===== src/rtl/fifo_arb_pkg.sv =====
// fifo_arb_pkg: shared types and constants for the FIFO write-port arbiter.
//   arb_state_e : arbiter state (idle arbitration / burst lock)
//   id_width()  : width of an encoded requester index, never below 1 bit
//   Def*        : default NREQ, DWIDTH and BURST values
package fifo_arb_pkg;

    typedef enum logic [0:0] {
        StIdle,
        StLock
    } arb_state_e;

    localparam int unsigned DefNreq   = 4;
    localparam int unsigned DefDwidth = 8;
    localparam int unsigned DefBurst  = 4;

    function automatic int unsigned id_width(input int unsigned n);
        return (n > 2) ? $clog2(n) : 1;
    endfunction

endpackage


===== src/rtl/rr_picker.sv =====
// rr_picker: combinational round-robin winner selection.
//   req     in  NREQ  request vector
//   rr_ptr  in  IW    highest-priority index
//   gnt     out NREQ  one-hot winner (all zero when no request)
//   gnt_idx out IW    encoded winner index (0 when no request)
module rr_picker
    import fifo_arb_pkg::*;
#(
    parameter int unsigned NREQ = DefNreq,
    parameter int unsigned IW   = id_width(NREQ)
) (
    input  logic [NREQ-1:0] req,
    input  logic [IW-1:0]   rr_ptr,
    output logic [NREQ-1:0] gnt,
    output logic [IW-1:0]   gnt_idx
);

    logic          found;
    logic [IW-1:0] idx;

    // Scan NREQ positions starting at rr_ptr, wrapping; first set request wins.
    always_comb begin
        gnt     = '0;
        gnt_idx = '0;
        found   = 1'b0;
        idx     = '0;
        for (int unsigned k = 0; k < NREQ; k++) begin
            idx = IW'((32'(rr_ptr) + k) % NREQ);
            if (!found && req[idx]) begin
                found     = 1'b1;
                gnt[idx]  = 1'b1;
                gnt_idx   = idx;
            end
        end
    end

endmodule


===== src/rtl/fifo_wr_arbiter.sv =====
// fifo_wr_arbiter: round-robin arbiter sharing the FIFO write port among
// NREQ same-clock requesters, with optional burst lock.
// Build option: define FIFO_ARB_BURST_EN to include the LOCK state (a winner
// keeps the grant for up to BURST beats); otherwise the grant rotates every beat.
//   clk       in  write-domain clock
//   rst_n     in  asynchronous active-low reset
//   req       in  NREQ        per-requester request, held with data until acked
//   wdata_in  in  NREQ*DWIDTH packed requester data, slice i at [i*DWIDTH +: DWIDTH]
//   wfull     in  FIFO full; blocks every transfer and freezes state
//   ack       out NREQ        one-hot same-cycle acknowledge
//   winc      out FIFO write increment (|ack)
//   wdata     out DWIDTH      data of the acked requester, 0 when none
//   gnt_id    out last granted requester (registered)
//   busy      out burst lock held
module fifo_wr_arbiter
    import fifo_arb_pkg::*;
#(
    parameter int unsigned NREQ   = DefNreq,
    parameter int unsigned DWIDTH = DefDwidth,
    parameter int unsigned BURST  = DefBurst,
    localparam int unsigned IdW   = id_width(NREQ)
) (
    input  logic                   clk,
    input  logic                   rst_n,
    input  logic [NREQ-1:0]        req,
    input  logic [NREQ*DWIDTH-1:0] wdata_in,
    input  logic                   wfull,
    output logic [NREQ-1:0]        ack,
    output logic                   winc,
    output logic [DWIDTH-1:0]      wdata,
    output logic [IdW-1:0]         gnt_id,
    output logic                   busy
);

    logic [NREQ-1:0] pick_gnt;
    logic [IdW-1:0]  pick_idx;
    logic [IdW-1:0]  rr_next;
    logic [NREQ-1:0] ack_c;
    logic [IdW-1:0]  rr_ptr_q, rr_ptr_d;
    logic [IdW-1:0]  gnt_id_q, gnt_id_d;
    logic            any_req;

    rr_picker #(
        .NREQ (NREQ),
        .IW   (IdW)
    ) u_picker (
        .req     (req),
        .rr_ptr  (rr_ptr_q),
        .gnt     (pick_gnt),
        .gnt_idx (pick_idx)
    );

    assign any_req = |req;
    assign rr_next = (pick_idx == IdW'(NREQ - 1)) ? '0 : pick_idx + 1'b1;

`ifdef FIFO_ARB_BURST_EN
    arb_state_e     state_q, state_d;
    logic [IdW-1:0] owner_q, owner_d;
    logic [7:0]     cnt_q, cnt_d;
    logic [7:0]     cnt_inc;

    assign cnt_inc = cnt_q + 8'd1;

    always_comb begin
        ack_c    = '0;
        rr_ptr_d = rr_ptr_q;
        gnt_id_d = gnt_id_q;
        state_d  = state_q;
        owner_d  = owner_q;
        cnt_d    = cnt_q;
        // A full FIFO freezes everything, in both states.
        if (!wfull) begin
            unique case (state_q)
                StIdle: begin
                    if (any_req) begin
                        ack_c    = pick_gnt;
                        rr_ptr_d = rr_next;
                        gnt_id_d = pick_idx;
                        if (BURST > 1) begin
                            state_d = StLock;
                            owner_d = pick_idx;
                            cnt_d   = 8'd1;
                        end
                    end
                end
                StLock: begin
                    // rr_ptr already points past the owner; bursts never move it.
                    if (req[owner_q]) begin
                        ack_c[owner_q] = 1'b1;
                        if (cnt_inc == 8'(BURST)) begin
                            state_d = StIdle;
                            cnt_d   = '0;
                        end else begin
                            cnt_d   = cnt_inc;
                        end
                    end else begin
                        // Owner gave up early: one bubble, then re-arbitrate.
                        state_d = StIdle;
                        cnt_d   = '0;
                    end
                end
                default: state_d = StIdle;
            endcase
        end
    end

    always_ff @(posedge clk or negedge rst_n) begin
        if (!rst_n) begin
            state_q <= StIdle;
            owner_q <= '0;
            cnt_q   <= '0;
        end else begin
            state_q <= state_d;
            owner_q <= owner_d;
            cnt_q   <= cnt_d;
        end
    end

    assign busy = (state_q == StLock);
`else
    logic unused_burst;

    always_comb begin
        ack_c    = '0;
        rr_ptr_d = rr_ptr_q;
        gnt_id_d = gnt_id_q;
        if (!wfull && any_req) begin
            ack_c    = pick_gnt;
            rr_ptr_d = rr_next;
            gnt_id_d = pick_idx;
        end
    end

    assign busy         = 1'b0;
    assign unused_burst = ^BURST;
`endif

    always_ff @(posedge clk or negedge rst_n) begin
        if (!rst_n) begin
            rr_ptr_q <= '0;
            gnt_id_q <= '0;
        end else begin
            rr_ptr_q <= rr_ptr_d;
            gnt_id_q <= gnt_id_d;
        end
    end

    // Outputs are suppressed combinationally while reset is asserted.
    assign ack    = ack_c & {NREQ{rst_n}};
    assign winc   = |ack;
    assign gnt_id = gnt_id_q;

    always_comb begin
        wdata = '0;
        for (int unsigned i = 0; i < NREQ; i++) begin
            wdata = wdata | (wdata_in[i*DWIDTH +: DWIDTH] & {DWIDTH{ack[i]}});
        end
    end

endmodule


===== config.mk =====
export PLATFORM = ihp-sg13g2
export DESIGN_NAME = fifo_wr_arbiter
export DESIGN_NICKNAME = d
export VERILOG_FILES = /design/src/rtl/fifo_arb_pkg.sv /design/src/rtl/rr_picker.sv /design/src/rtl/fifo_wr_arbiter.sv
export SDC_FILE = /design/constraint.sdc
export NUM_CORES = 1
export LEC_CHECK = 0
export ABC_AREA = 1
export ABC_CLOCK_PERIOD_IN_PS = 1300
export BUFFER_PORTS_ARGS = -buffer_cell sg13g2_buf_2
export CORE_MARGIN = 20
export CORE_UTILIZATION = 45
export DETAILED_ROUTE_END_ITERATION = 6
export GPL_TIMING_DRIVEN = 1
export PLACE_DENSITY = 0.78
export SLEW_MARGIN = 20
export SYNTH_ARGS = -nofsm -noshare
export SYNTH_HDL_FRONTEND = slang
export SYNTH_HIERARCHICAL = 1
export SYNTH_SLANG_ARGS = --single-unit

===== constraint.sdc =====
create_clock -name clk -period 1.3 [get_ports clk]
set_input_delay 0.065 -clock clk [delete_from_list [all_inputs] [get_ports clk]]
set_output_delay 0.065 -clock clk [all_outputs]
set_load 0.05 [all_outputs]

* Yosys cells after proc, flatten, opt, wreduce, memory -nomap -nowiden
Index checks and enable logic that the tools add are counted.
W data, S select, Z words.
** Cells by class
- Reductions and logical operators :: 14
- Eq/ne operators :: 1
- Bitwise logic cells :: 11
- $lt $le $gt $ge :: 8
- $add $sub $neg :: 4
- Muxes and demuxes :: 29
** Operators by type and width (count)
- $and A8 B8 Y8 :: 4
- $or A8 B8 Y8 :: 3
- $mux W4 :: 5
- $lt A2 B3 Y1 const B :: 4
- $or A4 B4 Y4 :: 3
- $mux W1 :: 11
- $mux W2 :: 5
- $bmux W1 S2 :: 4
- $demux W1 S2 :: 4
- $ge A2 B1 Y1 const B :: 4
- $logic_and A1 B1 Y1 :: 8
- $reduce_or A4 Y1 :: 2
- $add A2 B1 Y2 const B :: 2
- $add A2 B2 Y2 const B :: 2
- $and A4 B4 Y4 :: 1
- $logic_not A1 Y1 :: 4
- $eq A2 B2 Y1 const B :: 1
** Word-level totals
- Output and inout port bits :: 16
- Register bits :: 4
- Input bits :: 39

* Depth between registers and ports, before layout
Gate-level depths: netlist of the first run.
- Word-level depth :: 18
- Depth in mapped cells :: 15
- Depth with buffers taken out :: 14

* Modules after synthesis
Netlist of the first run, hierarchy kept.
** By module, submodules not included
- fifo_wr_arbiter :: area an instance 1161.2 um^2, cells each 124, times used 1, seq. area each 196.0 um^2
- rr_picker :: area an instance 704.0 um^2, cells each 77, times used 1, seq. area each 0.0 um^2

* Worst setup path before layout of the first run
No wires, ideal clock.
- Path type :: register to output
- Start point :: reg rr_ptr_q[0]
- End point :: out winc
- Stages on the path, launching flop included :: 16
- Setup slack :: -0.322 ns
- Data arrival time :: 1.557 ns
- Required time :: 1.235 ns
- Path through :: dfrbpq_1 -> buf_16 -> nand2_2 -> inv_2 -> nor2_2 -> nand2_2 -> nand2_2 -> inv_4 -> nand2_2 -> nor2_1 -> nor2_1 -> nand2_1 -> inv_1 -> nor2_1 -> nor2_1 -> nand3_1
** On the way
- Word-level cells in the longest chain between the ends :: 15
- Elaborated cells on any way between the ends :: 50
- Classes of those cells :: 3 x add/sub; 8 x order compare; 24 x mux; 4 x bitwise; 11 x reduce/logical
** Ends and longest elaborated chain
- start, declared :: RTL line fifo_wr_arbiter.sv:39 : logic [IdW-1:0] rr_ptr_q, rr_ptr_d;
- start signal, assigned :: RTL line fifo_wr_arbiter.sv:143 : rr_ptr_q <= rr_ptr_d;
- branches (longest 11 deep; another with $lt A2 B3 Y1)
- $mux W4 (*) :: RTL line rr_picker.sv:29 : if (!found && req[idx]) begin
- named net pick_gnt[2] :: RTL line fifo_wr_arbiter.sv:35 : logic [NREQ-1:0] pick_gnt;
- $mux W4 (*) :: RTL line fifo_wr_arbiter.sv:127 : if (!wfull && any_req) begin
- $and A4 B4 Y4 (*) :: RTL line fifo_wr_arbiter.sv:149 : assign ack = ack_c & {NREQ{rst_n}};
- named net ack[2] :: RTL line fifo_wr_arbiter.sv:28 : output logic [NREQ-1:0] ack,
- $reduce_or A4 Y1 (*) :: RTL line fifo_wr_arbiter.sv:150 : assign winc = |ack;
- end, declared :: RTL line fifo_wr_arbiter.sv:29 : output logic winc,
Mark *: on every way through the listed nets, which the timed path passes. The select of a mux whose other input is x is not followed.

* Worst setup path in the final report of the first run
- Start point :: reg rr_ptr_q[0]
- End point :: out wdata[5]
** On the way
- Word-level cells in the longest chain between the ends :: 18
- Elaborated cells on any way between the ends :: 56
- Classes of those cells :: 3 x add/sub; 8 x order compare; 24 x mux; 11 x bitwise; 10 x reduce/logical
** Ends and longest elaborated chain
- branches (longest 11 deep; another with $lt A2 B3 Y1)
- $mux W4 (*) :: RTL line rr_picker.sv:29
- named net pick_gnt[1] :: RTL line fifo_wr_arbiter.sv:35
- $mux W4 (*) :: RTL line fifo_wr_arbiter.sv:127
- $and A4 B4 Y4 (*) :: RTL line fifo_wr_arbiter.sv:149
- $and A8 B8 Y8 (*) :: RTL line fifo_wr_arbiter.sv:156 : wdata = wdata | (wdata_in[i*DWIDTH +: DWIDTH] & {DWIDTH{ack[i]}});
- $or A8 B8 Y8 (*) (3 in a row) :: RTL line fifo_wr_arbiter.sv:156
- end, declared :: RTL line fifo_wr_arbiter.sv:30 : output logic [DWIDTH-1:0] wdata,
Marked as above.

==> results by group, run 1 <==
Yosys
  – Post-Synthesis Cells: about 200
  – Mapped cell area: approximately 0.0019 mm^2
  – Syn Nets: 240
  – YS warnings: 4
  – Synth top area share: roughly 17%
  – Dominant cell type by area after synthesis: nor3_1
  – Top cells by area, synth: nor3_1, inv_1, nor2_1, dfrbpq_1, nand2_1
  – Count of cell types in the netlist: 20
  – Post-synthesis register bit count: 4
  – Synth Area per Inst: a little over 9 um^2
  – Sequential area share after synthesis: approximately a tenth

Floorplanning
  – Initial Util: around half
  – Die Width: about 100 um
  – Row Count: 16
  – IO Count: 55
  – Die Footprint: approximately 0.011 mm^2
  – Die Height: roughly 100 um
  – Taps Inserted: 0
  – Core area: 0.00386 mm^2

Timing
  – Max Fclk: between 500 and 600 MHz
  – Least-Margin Pin Slew: 0.301 ns
  – Hold Vio Cnt, Final: 0
  – Crit path time final: about 1.7 ns
  – Slew HR: 88.0%
  – Worst hold slack: about 0.14 ns
  – Unrepaired setup endpoints after global routing: true
  – Pins Over Slew Limit: 0
  – Period utilization: 130%
  – Setup violators final: 17
  – Max-fanout violation count: 0
  – Final worst slack: -0.387 ns
  – Skew final: 0.00245 ns

Finish
  – Area Growth Syn to Fin: 80.8%
  – Commonest cells after routing, fill and taps aside: buf_1, buf_2, inv_1
  – ANT cells: 0
  – Layout cell share with drive strength beyond 1: ~50%
  – Sequential cell area: roughly 200 um^2
  – Multi-input logic area: roughly 0.0016 mm^2
  – Fin util: between 80% and 90%
  – Post-layout nets: around 360
  – Most common cell after layout, fill and taps aside: buf_1
  – # fillers: approximately 120

Routing
  – DR iter-0 viols: approximately 230
  – Vias per cell: ~5.7
  – DR WL Metal4: between 1000 and 1500 um
  – Metal3 Wirelength: ~2600 um
  – Post-Route WL: approximately 7700 um
  – DRT Metal2 WL: roughly 4000 um
  – Wire length per cell: 23.9 um
  – TritonRoute pass-1 iters: 4
  – Post-route ant nets: 0
  – DR vias: about 1800
  – Drc violations: 0

Pwr
  – Peak supply drop: 10.4 mV
  – Gate power share: between 80% and 90%
  – Part of the power in the clock network: 2.8%
  – Flop pwr share: roughly 9.9%
  – Switching share of power: 52.5%
  – PwrDens: around 960 mW/mm^2
  – Leak: 71.2 nW
  – Cell internal pwr: 1.53 mW
  – P_sw: between 1.5 and 2 mW

Setup path
  – CP Max Fanout: 8
  – Crit-path most repeated cell: nand2_2
  – CP endpoint kind: output port
  – Slowest cell on crit path: dfrbpq_2
  – Worst path max stage delay: about 0.24 ns
  – CP Data Required Time: 1.24 ns
  – Startpoint types: flop
  – Critical-path cell list: buf_8, xnor2_1, nand2_2, nand2_2, buf_1, nor2b_2, nand3_1, nand3_1, inv_4, nor3_1, nor2_1, nand2_2, buf_8
  – Setup Crit Path Kind: reg2out
  – Worst path arrival time: approximately 1.6 ns
  – Cell family with the largest share of critical-path delay: simple AND/OR/NAND/NOR gates
  – R2r setup slk: -0.18 ns
  – WP buf/inv: 4

Global route
  – Total GRT Usage: 8.31%
  – Largest net degree at the start of global routing: 9
  – Vias in the first global route: 1571
  – Initial antenna violation count: 0
  – Congestion Overflow GR: 0
  – Global-route wire length before repair: 10000 um

Status
  – Status: complete, but fails checks
  – Failing checks: negative setup slack

Clock tree
  – Clk pin slew, worst setup/hold paths: around 0.030 ns
  – CTS tree: done
  – CTS H-tree depth: 1
  – Clock root buffer: buf_2
  – Maximum clock path buffer count: 2
  – Sink Count: 4
  – Worst-Skew Late Latency: ~0.14 ns
  – Cts bufs inserted: 3

Hold path
  – Worst hold path type: in2async

Placement
  – GPL Wtd Cong: about 0.53
  – Number of port buffers: 53
  – Hpwl dp: around 4400 um

Flow run
  – Maxcap violations: 0
[power by group through the flow]
stage	logic, mW	registers [mW]	clock network, mW
detailed placement	2.00	0.307	0
global placement	1.97	0.304	0
finish	2.81	0.321	0.0902
CTS	2.43	0.310	0.0882
floorplan	1.19	0.352	0
global route	3.01	0.326	0.0998
[synth_stat cells]
| cell | number |
|---|---|
| nor2_1 | 34 |
| tielo | 1 |
| xnor2_1 | 2 |
| nand2_2 | 15 |
| o21ai_1 | 3 |
| nand3_1 | 14 |
| buf_16 | 1 |
| nor2b_2 | 1 |
| nor2b_1 | 3 |
| inv_1 | 47 |
| nor2_2 | 5 |
| nand2_1 | 24 |
| mux2_1 | 2 |
| buf_8 | 4 |
| inv_4 | 1 |
| a21oi_1 | 2 |
| nor3_1 | 35 |
| inv_2 | 2 |
| dfrbpq_1 | 4 |
| buf_1 | 1 |
[area by class of cell]
class                      count  area share [%]
timing repair buffer         123            37.6
inverter                      50            8.98
clock buffer                   4            1.02
tie                            1           0.215
sequential                     4            5.92
multi-input combinational    140            46.3
[layer usage]
metal,GRT usage (%),up-vias,share of wire [%]
Metal1,-,851,-
Metal2,23.9,819,52
Metal3,10.4,150,34
Metal4,0.951,0,14
Metal5,0,-,0
[kinds of logic after synthesis]
logic type / share of synthesized area (%)
mux: 1.95
simple gates: 60.2
xor+xnor: 1.56
compound gates: 2.43
flops: 10.5
other cells: 0.389
buf+inv: 23.0
[stage by stage]
stage                     cell area (um^2)  power (mW)  cells  TNS [ns]  setup WS, ns
after CTS                             3120        2.83    320     -2.15        -0.198
after floorplan                       1910        1.54    201    -0.158        -0.158
after global routing                  3370        3.43    322     -6.49        -0.474
final                                 3370        3.22    322     -4.82        -0.387
after global placement                2660        2.28    296    -0.676       -0.0824
after detailed placement              2660        2.30    296    -0.852        -0.122
[worst paths after layout]
path	start	end	cells after the start
max in group asynchronous	rst_n	rr_ptr_q[0]	1
min reg2reg	gnt_id[0]	gnt_id[0]	1
max	rr_ptr_q[0]	wdata[5]	13
min	rst_n	gnt_id[1]	1
max reg2reg	rr_ptr_q[0]	rr_ptr_q[0]	12
min in group clk	wfull	rr_ptr_q[1]	4
[state kept, by name (all words and copies together), names as in the netlist]
name and flops:
gnt_id 2, rr_ptr_q 2
[timing repair]
item	4_1_cts	5_1_grt
hold buffers	0	0
resized for setup	53	42
pin swaps	27	31
endpoints found under the setup margin	14	17
setup buffers	23	12
No activity file was read; power rests on OpenSTA's default activity.
==> inputs of run 2 (changes only) <==
--- a/config.mk
+++ b/config.mk
@@ -8,11 +8,11 @@
 export ABC_AREA = 1
 export ABC_CLOCK_PERIOD_IN_PS = 1300
 export BUFFER_PORTS_ARGS = -buffer_cell sg13g2_buf_2
-export CORE_MARGIN = 20
-export CORE_UTILIZATION = 45
+export CORE_AREA = 20 20 83 86
 export DETAILED_ROUTE_END_ITERATION = 6
+export DIE_AREA = 0 0 103 106
 export GPL_TIMING_DRIVEN = 1
-export PLACE_DENSITY = 0.78
+export PLACE_DENSITY = 0.81
 export SLEW_MARGIN = 20
 export SYNTH_ARGS = -nofsm -noshare
 export SYNTH_HDL_FRONTEND = slang
==> run 2 against run 1 <==
The flow still finishes with violations (negative setup slack). Clock-buffer cell count stayed put. Utilization is 0.58 points lower. Total power is 4.3% lower. Non-clock buffer count is 14 lower. Via count is 5.1% lower. Clock skew is 0.0033 ns higher. First-iteration DRC count is 16% lower. Register-to-register slack better by 0.18 ns. Fmax is 3.6% higher. Global-route usage is 0.47 points lower. Die area is 0.21% higher. Critical path type unchanged. Largest cell class unchanged. Largest power group unchanged. Highest routed layer unchanged.
==> results by group, run 2 (synthesized netlist as in run 1, its figures left out) <==
Setup path
  – CP Data Required Time: 1.24 ns (about the same)
  – Worst path arrival time: 1.56 ns (was 1.62 ns)
  – Setup Crit Path Kind: reg2out (unchanged)
  – CP endpoint kind: output port (unchanged)
  – Slowest cell on crit path: dfrbpq_2 (unchanged)
  – Crit-path most repeated cell: nand2_2 (unchanged)
  – Critical-path cell list: buf_2, nand2_2, nand2_2, nand2_2, nor2_2, buf_1, nand3_1, nand3_1, inv_2, buf_1, nor3_1, nor2_1, nand2_2, buf_8 (was buf_8, xnor2_1, nand2_2, nand2_2, buf_1, nor2b_2, nand3_1, nand3_1, inv_4, nor3_1, nor2_1, nand2_2, buf_8)
  – CP Max Fanout: 5 (was 8)
  – Startpoint types: flop (unchanged)
  – Cell family with the largest share of critical-path delay: simple AND/OR/NAND/NOR gates (unchanged)
  – Worst path max stage delay: 0.22 ns (was 0.24 ns)
  – WP buf/inv: 5 (was 4)

Placement
  – GPL Wtd Cong: 0.560 (was 0.535)
  – Hpwl dp: 4440 um (was 4380 um)
  – Number of port buffers: 53 (unchanged)
  – Placed cell area: 0.00261 mm^2 (was 0.00266 mm^2)

Pwr
  – Peak supply drop: 20.4 mV (was 10.4 mV)
  – PwrDens: 942 mW/mm^2 (was 956 mW/mm^2)
  – Total power draw: 3.09 mW (was 3.22 mW)
  – Leak: 72.4 nW (was 71.2 nW)

Floorplanning
  – Die Width: 103 um (was 104 um)
  – Die Footprint: 0.0109 mm^2 (about the same)
  – IO Count: 55 (unchanged)
  – Core area: 0.00377 mm^2 (was 0.00386 mm^2)
  – Die Height: 106 um (was 104 um)
  – Taps Inserted: 0 (unchanged)
  – Initial Util: 49.4% (was 48.3%)
  – Row Count: 16 (unchanged)

Clock tree
  – Cts bufs inserted: 3 (unchanged)
  – Worst-Skew Late Latency: 0.14 ns (about the same)
  – CTS tree: done (unchanged)
  – Clock root buffer: buf_2 (unchanged)
  – Clk pin slew, worst setup/hold paths: 0.04 ns (was 0.03 ns)
  – Hold buffer count at cts: 0 (unchanged)
  – Sink Count: 4 (unchanged)
  – Maximum clock path buffer count: 2 (unchanged)
  – CTS H-tree depth: 1 (unchanged)

Global route
  – Initial antenna violation count: 0 (unchanged)
  – Vias in the first global route: 1495 (was 1571)
  – Largest net degree at the start of global routing: 9 (unchanged)
  – Congestion Overflow GR: 0 (unchanged)
  – Total GRT Usage: 7.84% (was 8.31%)
  – Global-route wire length before repair: 9700 um (was 10000 um)

Timing
  – Final worst slack: -0.329 ns (was -0.387 ns)
  – Period utilization: 125% (was 130%)
  – Slew HR: 90.8% (was 88.0%)
  – Hold Vio Cnt, Final: 0 (unchanged)
  – Skew final: 0.00571 ns (was 0.00245 ns)
  – Unrepaired setup endpoints after global routing: true (unchanged)
  – Max Fclk: 614 MHz (was 593 MHz)
  – Least-Margin Pin Slew: 0.230 ns (was 0.301 ns)
  – Crit path time final: 1.63 ns (was 1.69 ns)
  – Max-fanout violation count: 0 (unchanged)
  – Pins Over Slew Limit: 0 (unchanged)
  – Setup violators final: 14 (was 17)

Routing
  – DRT Metal2 WL: 3930 um (was 3980 um)
  – Post-Route WL: 7410 um (was 7680 um)
  – Max layer used: Metal4 (unchanged)
  – DR WL Metal4: 854 um (was 1060 um)
  – TritonRoute pass-1 iters: 4 (unchanged)
  – DR vias: 1727 (was 1820)
  – Vias per cell: 5.61 (was 5.65)
  – Metal3 Wirelength: 2620 um (was 2640 um)
  – Wire length per cell: 24.1 um (was 23.9 um)
  – DR iter-0 viols: 193 (was 231)
  – Post-route ant nets: 0 (unchanged)
  – Drc violations: 0 (unchanged)

Hold path
  – Worst hold path type: in2async (unchanged)

Finish
  – Post-layout nets: 348 (was 362)
  – Most common cell after layout, fill and taps aside: buf_2 (was buf_1)
  – Commonest cells after routing, fill and taps aside: buf_2, buf_1, inv_1 (was buf_1, buf_2, inv_1)
  – Fin util: 86.8% (was 87.4%)
  – Layout cell share with drive strength beyond 1: 54.5% (was 49.7%)
  – ANT cells: 0 (unchanged)
  – Area Growth Syn to Fin: 75.6% (was 80.8%)
  – Final Instance Area: 0.00327 mm^2 (was 0.00337 mm^2)

Flow run
  – Maxcap violations: 0 (unchanged)

Status
  – Status: complete, but fails checks (unchanged)
  – Failing checks: negative setup slack (unchanged)
[run 2: changes by cell type in the layout (fill, tap and decap cells not counted)]
cell / previous run / this run
nor3_2: 28 / 27
buf_8: 18 / 17
inv_2: 5 / 6
buf_1: 61 / 45
nor2_2: 22 / 29
nor2_1: 17 / 10
inv_4: 4 / 3
buf_2: 48 / 51
nor3_1: 7 / 8
[run 2: final timing paths]
path,start,to,slack [ns],cells after the start
worst max-delay path,rr_ptr_q[0],wdata[7],-0.33,14
worst min-delay path,rst_n,rr_ptr_q[0],0.13,1
min in group clk,wfull,rr_ptr_q[0],0.26,4
worst max register to register,rr_ptr_q[0],rr_ptr_q[1],0,11
max in group asynchronous,rst_n,gnt_id[1],1.14,1
worst min register to register,gnt_id[0],gnt_id[0],0.32,1
[run 2: through the flow]
step,setup slack [ns],hold WS [ns],std cells,setup TNS (ns)
after detailed placement,-0.130,0.275,291,-0.949
after global routing,-0.392,0.125,308,-4.36
final,-0.329,0.130,308,-3.34
after CTS,-0.179,0.133,310,-1.84
after global placement,-0.0843,0.278,291,-0.597
after floorplan,-0.158,0.162,201,-0.158
[run 2: final cells by class]
cell class,instances,area (um^2)
Clock buffer,4,34.5
Timing Repair Buffer,109,1160
Sequential cell,4,200
Fill cell,116,499
Tie cell,1,7.26
Multi-Input combinational cell,140,1580
Inverter,50,299
[run 2: power breakdown]
| group | switching [mW] | internal [mW] | total (mW) |
|---|---|---|---|
| registers | 0.0427 | 0.264 | 0.306 |
| logic | 1.53 | 1.16 | 2.69 |
| clock network | 0.0391 | 0.0538 | 0.0929 |
[run 2: layer usage]
| layer | vias to the layer above | GRT usage (%) |
|---|---|---|
| Metal5 | - | 0 |
| Metal4 | 0 | 0 |
| Metal3 | 121 | 10.1 |
| Metal2 | 785 | 23.4 |
| Metal1 | 821 | - |
[run 2: timing repair]
action	in CTS	in global routing
setup buffers	16	5
pin swaps	26	30
endpoints found under the setup margin	14	17
resized for setup	55	43
[run 2: worst reg2reg max path, delay by kind of cell, from the launching register on]
kind	cells	stage delay [ns]
AO/OA/AOI/OAI	1	0.08
XOR/XNOR	1	0.15
buffers and inverters	3	0.27
flip-flops	1	0.22
AND/OR/NAND/NOR	6	0.46
==> inputs of run 3 (changes only) <==
--- a/config.mk
+++ b/config.mk
@@ -6,7 +6,7 @@
 export NUM_CORES = 1
 export LEC_CHECK = 0
 export ABC_AREA = 1
-export ABC_CLOCK_PERIOD_IN_PS = 1300
+export ABC_CLOCK_PERIOD_IN_PS = 2000
 export BUFFER_PORTS_ARGS = -buffer_cell sg13g2_buf_2
 export CORE_AREA = 20 20 83 86
 export DETAILED_ROUTE_END_ITERATION = 6
@@ -18,3 +18,4 @@
 export SYNTH_HDL_FRONTEND = slang
 export SYNTH_HIERARCHICAL = 1
 export SYNTH_SLANG_ARGS = --single-unit
+export TNS_END_PERCENT = 1
==> constraint.sdc (replaced) <==
create_clock -name clk -period 2 [get_ports clk]
set_input_delay 0.1 -clock clk [delete_from_list [all_inputs] [get_ports clk]]
set_output_delay 0.1 -clock clk [all_outputs]
set_load 0.05 [all_outputs]
==> run 3 against run 2 <==
The run now ends clean. Clock-buffer cell count decreased by 1. Die area unchanged. Combinational power down 63%. Total power is 60% lower. Sequential share of layout area is 2.5 points higher.
==> results by group, run 3 (synthesized netlist as in run 1, its figures left out) <==
Pwr
  – PwrDens: 543 mW/mm^2 (was 942 mW/mm^2)
  – Gate power share: 79.9% (was 87.1%)
  – Peak supply drop: 5.34 mV (was 20.4 mV)
  – Cell internal pwr: 0.515 mW (was 1.47 mW)
  – Part of the power in the clock network: 3.9% (was 3.0%)
  – Leak: 102 nW (was 72.4 nW)
  – P_sw: 0.730 mW (was 1.61 mW)
  – Switching share of power: 58.7% (was 52.2%)
  – Flop pwr share: 16.2% (was 9.9%)

Setup path
  – CP Data Required Time: 1.90 ns (was 1.24 ns)
  – Cell family with the largest share of critical-path delay: simple AND/OR/NAND/NOR gates (unchanged)
  – Critical R2R Launch: rr_ptr_q[0] (unchanged)
  – Crit path from: rr_ptr_q[0] (unchanged)
  – Setup Crit Path Kind: reg2out (unchanged)
  – Worst reg2reg path depth: 12 (was 11)
  – WP buf/inv: 6 (was 5)
  – Startpoint types: flop (unchanged)
  – CP endpoint kind: output port (unchanged)
  – Worst path arrival time: 1.61 ns (was 1.56 ns)
  – Critical Path Stages: 17 (was 14)
  – Crit-path most repeated cell: nand2_2 (unchanged)
  – Slowest cell on crit path: dfrbpq_2 (unchanged)
  – Worst path max stage delay: 0.22 ns (about the same)
  – Critical R2R Capture: rr_ptr_q[1] (unchanged)
  – CP Max Fanout: 7 (was 5)
  – Setup crit end: wdata[7] (unchanged)
  – Critical-path cell list: buf_4, nand2_2, inv_2, nor2_2, nand2_2, nand2_2, inv_4, nand2_2, nor2_1, nor2_1, nand2_1, inv_1, buf_2, nor3_1, nor2_1, nand2_1, buf_2 (was buf_2, nand2_2, nand2_2, nand2_2, nor2_2, buf_1, nand3_1, nand3_1, inv_2, buf_1, nor3_1, nor2_1, nand2_2, buf_8)
  – R2r setup slk: 0.71 ns (was 0 ns)

Finish
  – Most common cell after layout, fill and taps aside: buf_2 (unchanged)
  – ANT cells: 0 (unchanged)
  – Layout cell share with drive strength beyond 1: 32.0% (was 54.5%)
  – Post-layout nets: 300 (was 348)
  – Final Instance Area: 0.00230 mm^2 (was 0.00327 mm^2)
  – Fin util: 60.8% (was 86.8%)
  – Area Growth Syn to Fin: 23.1% (was 75.6%)
  – Commonest cells after routing, fill and taps aside: buf_2, inv_1, nor3_1 (was buf_2, buf_1, inv_1)

Routing
  – DR vias: 1275 (was 1727)
  – Vias per cell: 4.92 (was 5.61)
  – Wire length per cell: 18.1 um (was 24.1 um)
  – DR iter-0 viols: 65 (was 193)
  – Drc violations: 0 (unchanged)
  – TritonRoute pass-1 iters: 4 (unchanged)
  – Post-route ant nets: 0 (unchanged)
  – Post-Route WL: 4690 um (was 7410 um)

Global route
  – Initial antenna violation count: 0 (unchanged)
  – Vias in the first global route: 1321 (was 1495)
  – Total GRT Usage: 6.09% (was 7.84%)
  – Global-route wire length before repair: 7630 um (was 9700 um)
  – Congestion Overflow GR: 0 (unchanged)
  – Largest net degree at the start of global routing: 9 (unchanged)

Floorplanning
  – Taps Inserted: 0 (unchanged)
  – Row Count: 16 (unchanged)
  – Die Height: 106 um (unchanged)
  – Die Footprint: 0.0109 mm^2 (unchanged)
  – IO Count: 55 (unchanged)
  – Core area: 0.00377 mm^2 (unchanged)
  – Die Width: 103 um (unchanged)
  – Initial Util: 49.4% (unchanged)

Timing
  – Max Fclk: 583 MHz
  – Least-Margin Pin Slew: 0.178 ns (was 0.230 ns)
  – Crit path time final: ~1.7 ns
  – Setup violators final: 0 (was 14)
  – Pins Over Slew Limit: 0 (unchanged)
  – Final worst slack: 0.286 ns (was -0.329 ns)
  – Post-Route Setup TNS: 0 ns (was -3.34 ns)
  – Max-fanout violation count: 0 (unchanged)
  – Hold Vio Cnt, Final: 0 (unchanged)
  – Unrepaired setup endpoints after global routing: false (was true)
  – Period utilization: 85.7%
  – Skew final: 0.000703 ns (was 0.00571 ns)
  – Slew HR: 92.9% (was 90.8%)
  – Worst hold slack: 0.168 ns (was 0.130 ns)

Clock tree
  – CTS H-tree depth: 1 (unchanged)
  – Sink Count: 4 (unchanged)
  – Maximum clock path buffer count: 2 (unchanged)
  – Hold buffer count at cts: 0 (unchanged)
  – Clock root buffer: buf_2 (unchanged)
  – CTS tree: done (unchanged)
  – Cts bufs inserted: 3 (unchanged)
  – Clk pin slew, worst setup/hold paths: 0.03 ns (was 0.04 ns)
  – Worst-Skew Late Latency: 0.14 ns (about the same)

Placement
  – GPL Wtd Cong: 0.558 (was 0.560)
  – Hpwl dp: 4140 um (was 4440 um)
  – Placed cell area: 0.00226 mm^2 (was 0.00261 mm^2)
  – Number of port buffers: 53 (unchanged)
  – Pre-CTS WS: 0.296 ns (was -0.130 ns)

Hold path
  – Worst hold path type: in2async (unchanged)

Status
  – Status: completed (was complete, but fails checks)

Flow run
  – Maxcap violations: 0 (unchanged)
[run 3: power by group through the flow]
stage	clock, mW	combinational (mW)	sequential, mW
2_1_floorplan	0	0.746	0.227
3_3_place_gp	0	0.974	0.199
3_5_place_dp	0	0.980	0.200
4_1_cts	0.0496	0.985	0.199
5_1_grt	0.0534	1.11	0.206
6_report	0.0486	0.995	0.202
[run 3: what timing repair did]
action	4_1_cts	5_1_grt
setup buffers	0	0
endpoints found under the hold margin	0	0
resized for setup	0	4
endpoints found under the setup margin	0	6
[run 3: cell type report]
type	count	area, um^2
fillers	236	1480
multi-input cells	140	1230
repair buffers	61	548
inverters	50	281
flip-flops and latches	4	198
clock buffers	3	27.2
tie cells	1	7.26
[run 3: stage by stage]
step / cells / power (mW)
4_1_cts: 259 / 1.23
2_1_floorplan: 201 / 0.973
6_report: 259 / 1.25
3_5_place_dp: 256 / 1.18
3_3_place_gp: 256 / 1.17
5_1_grt: 259 / 1.37
[run 3: worst register-to-register path: stages (launching register included)]
cell	delay, ns
dfrbpq_2	0.22
buf_4	0.13
nand2_2	0.07
inv_2	0.05
nor2_2	0.03
nand2_2	0.04
nand2_2	0.11
inv_4	0.05
nand2_2	0.05
nor2b_1	0.08
nor2_1	0.12
xnor2_1	0.10
o21ai_1	0.09
[run 3: how the worst min path moves through the flow]
stage          start          end  slack (ns)  cells after the start
2_1_floorplan  rst_n    gnt_id[0]        0.20                      0
3_3_place_gp   rst_n    gnt_id[1]        0.31                      1
3_5_place_dp   rst_n    gnt_id[1]        0.31                      1
4_1_cts        rst_n  rr_ptr_q[1]        0.17                      1
5_1_grt        rst_n    gnt_id[0]        0.17                      1
6_report       rst_n  rr_ptr_q[0]        0.17                      1
[run 3: layer usage]
layer	track usage (%)	routed length [um]	part of all wire (%)
Metal2	15.3	2510	54
Metal5	0	0	0
Metal3	9.84	2130	45
Metal4	0	50	1.1
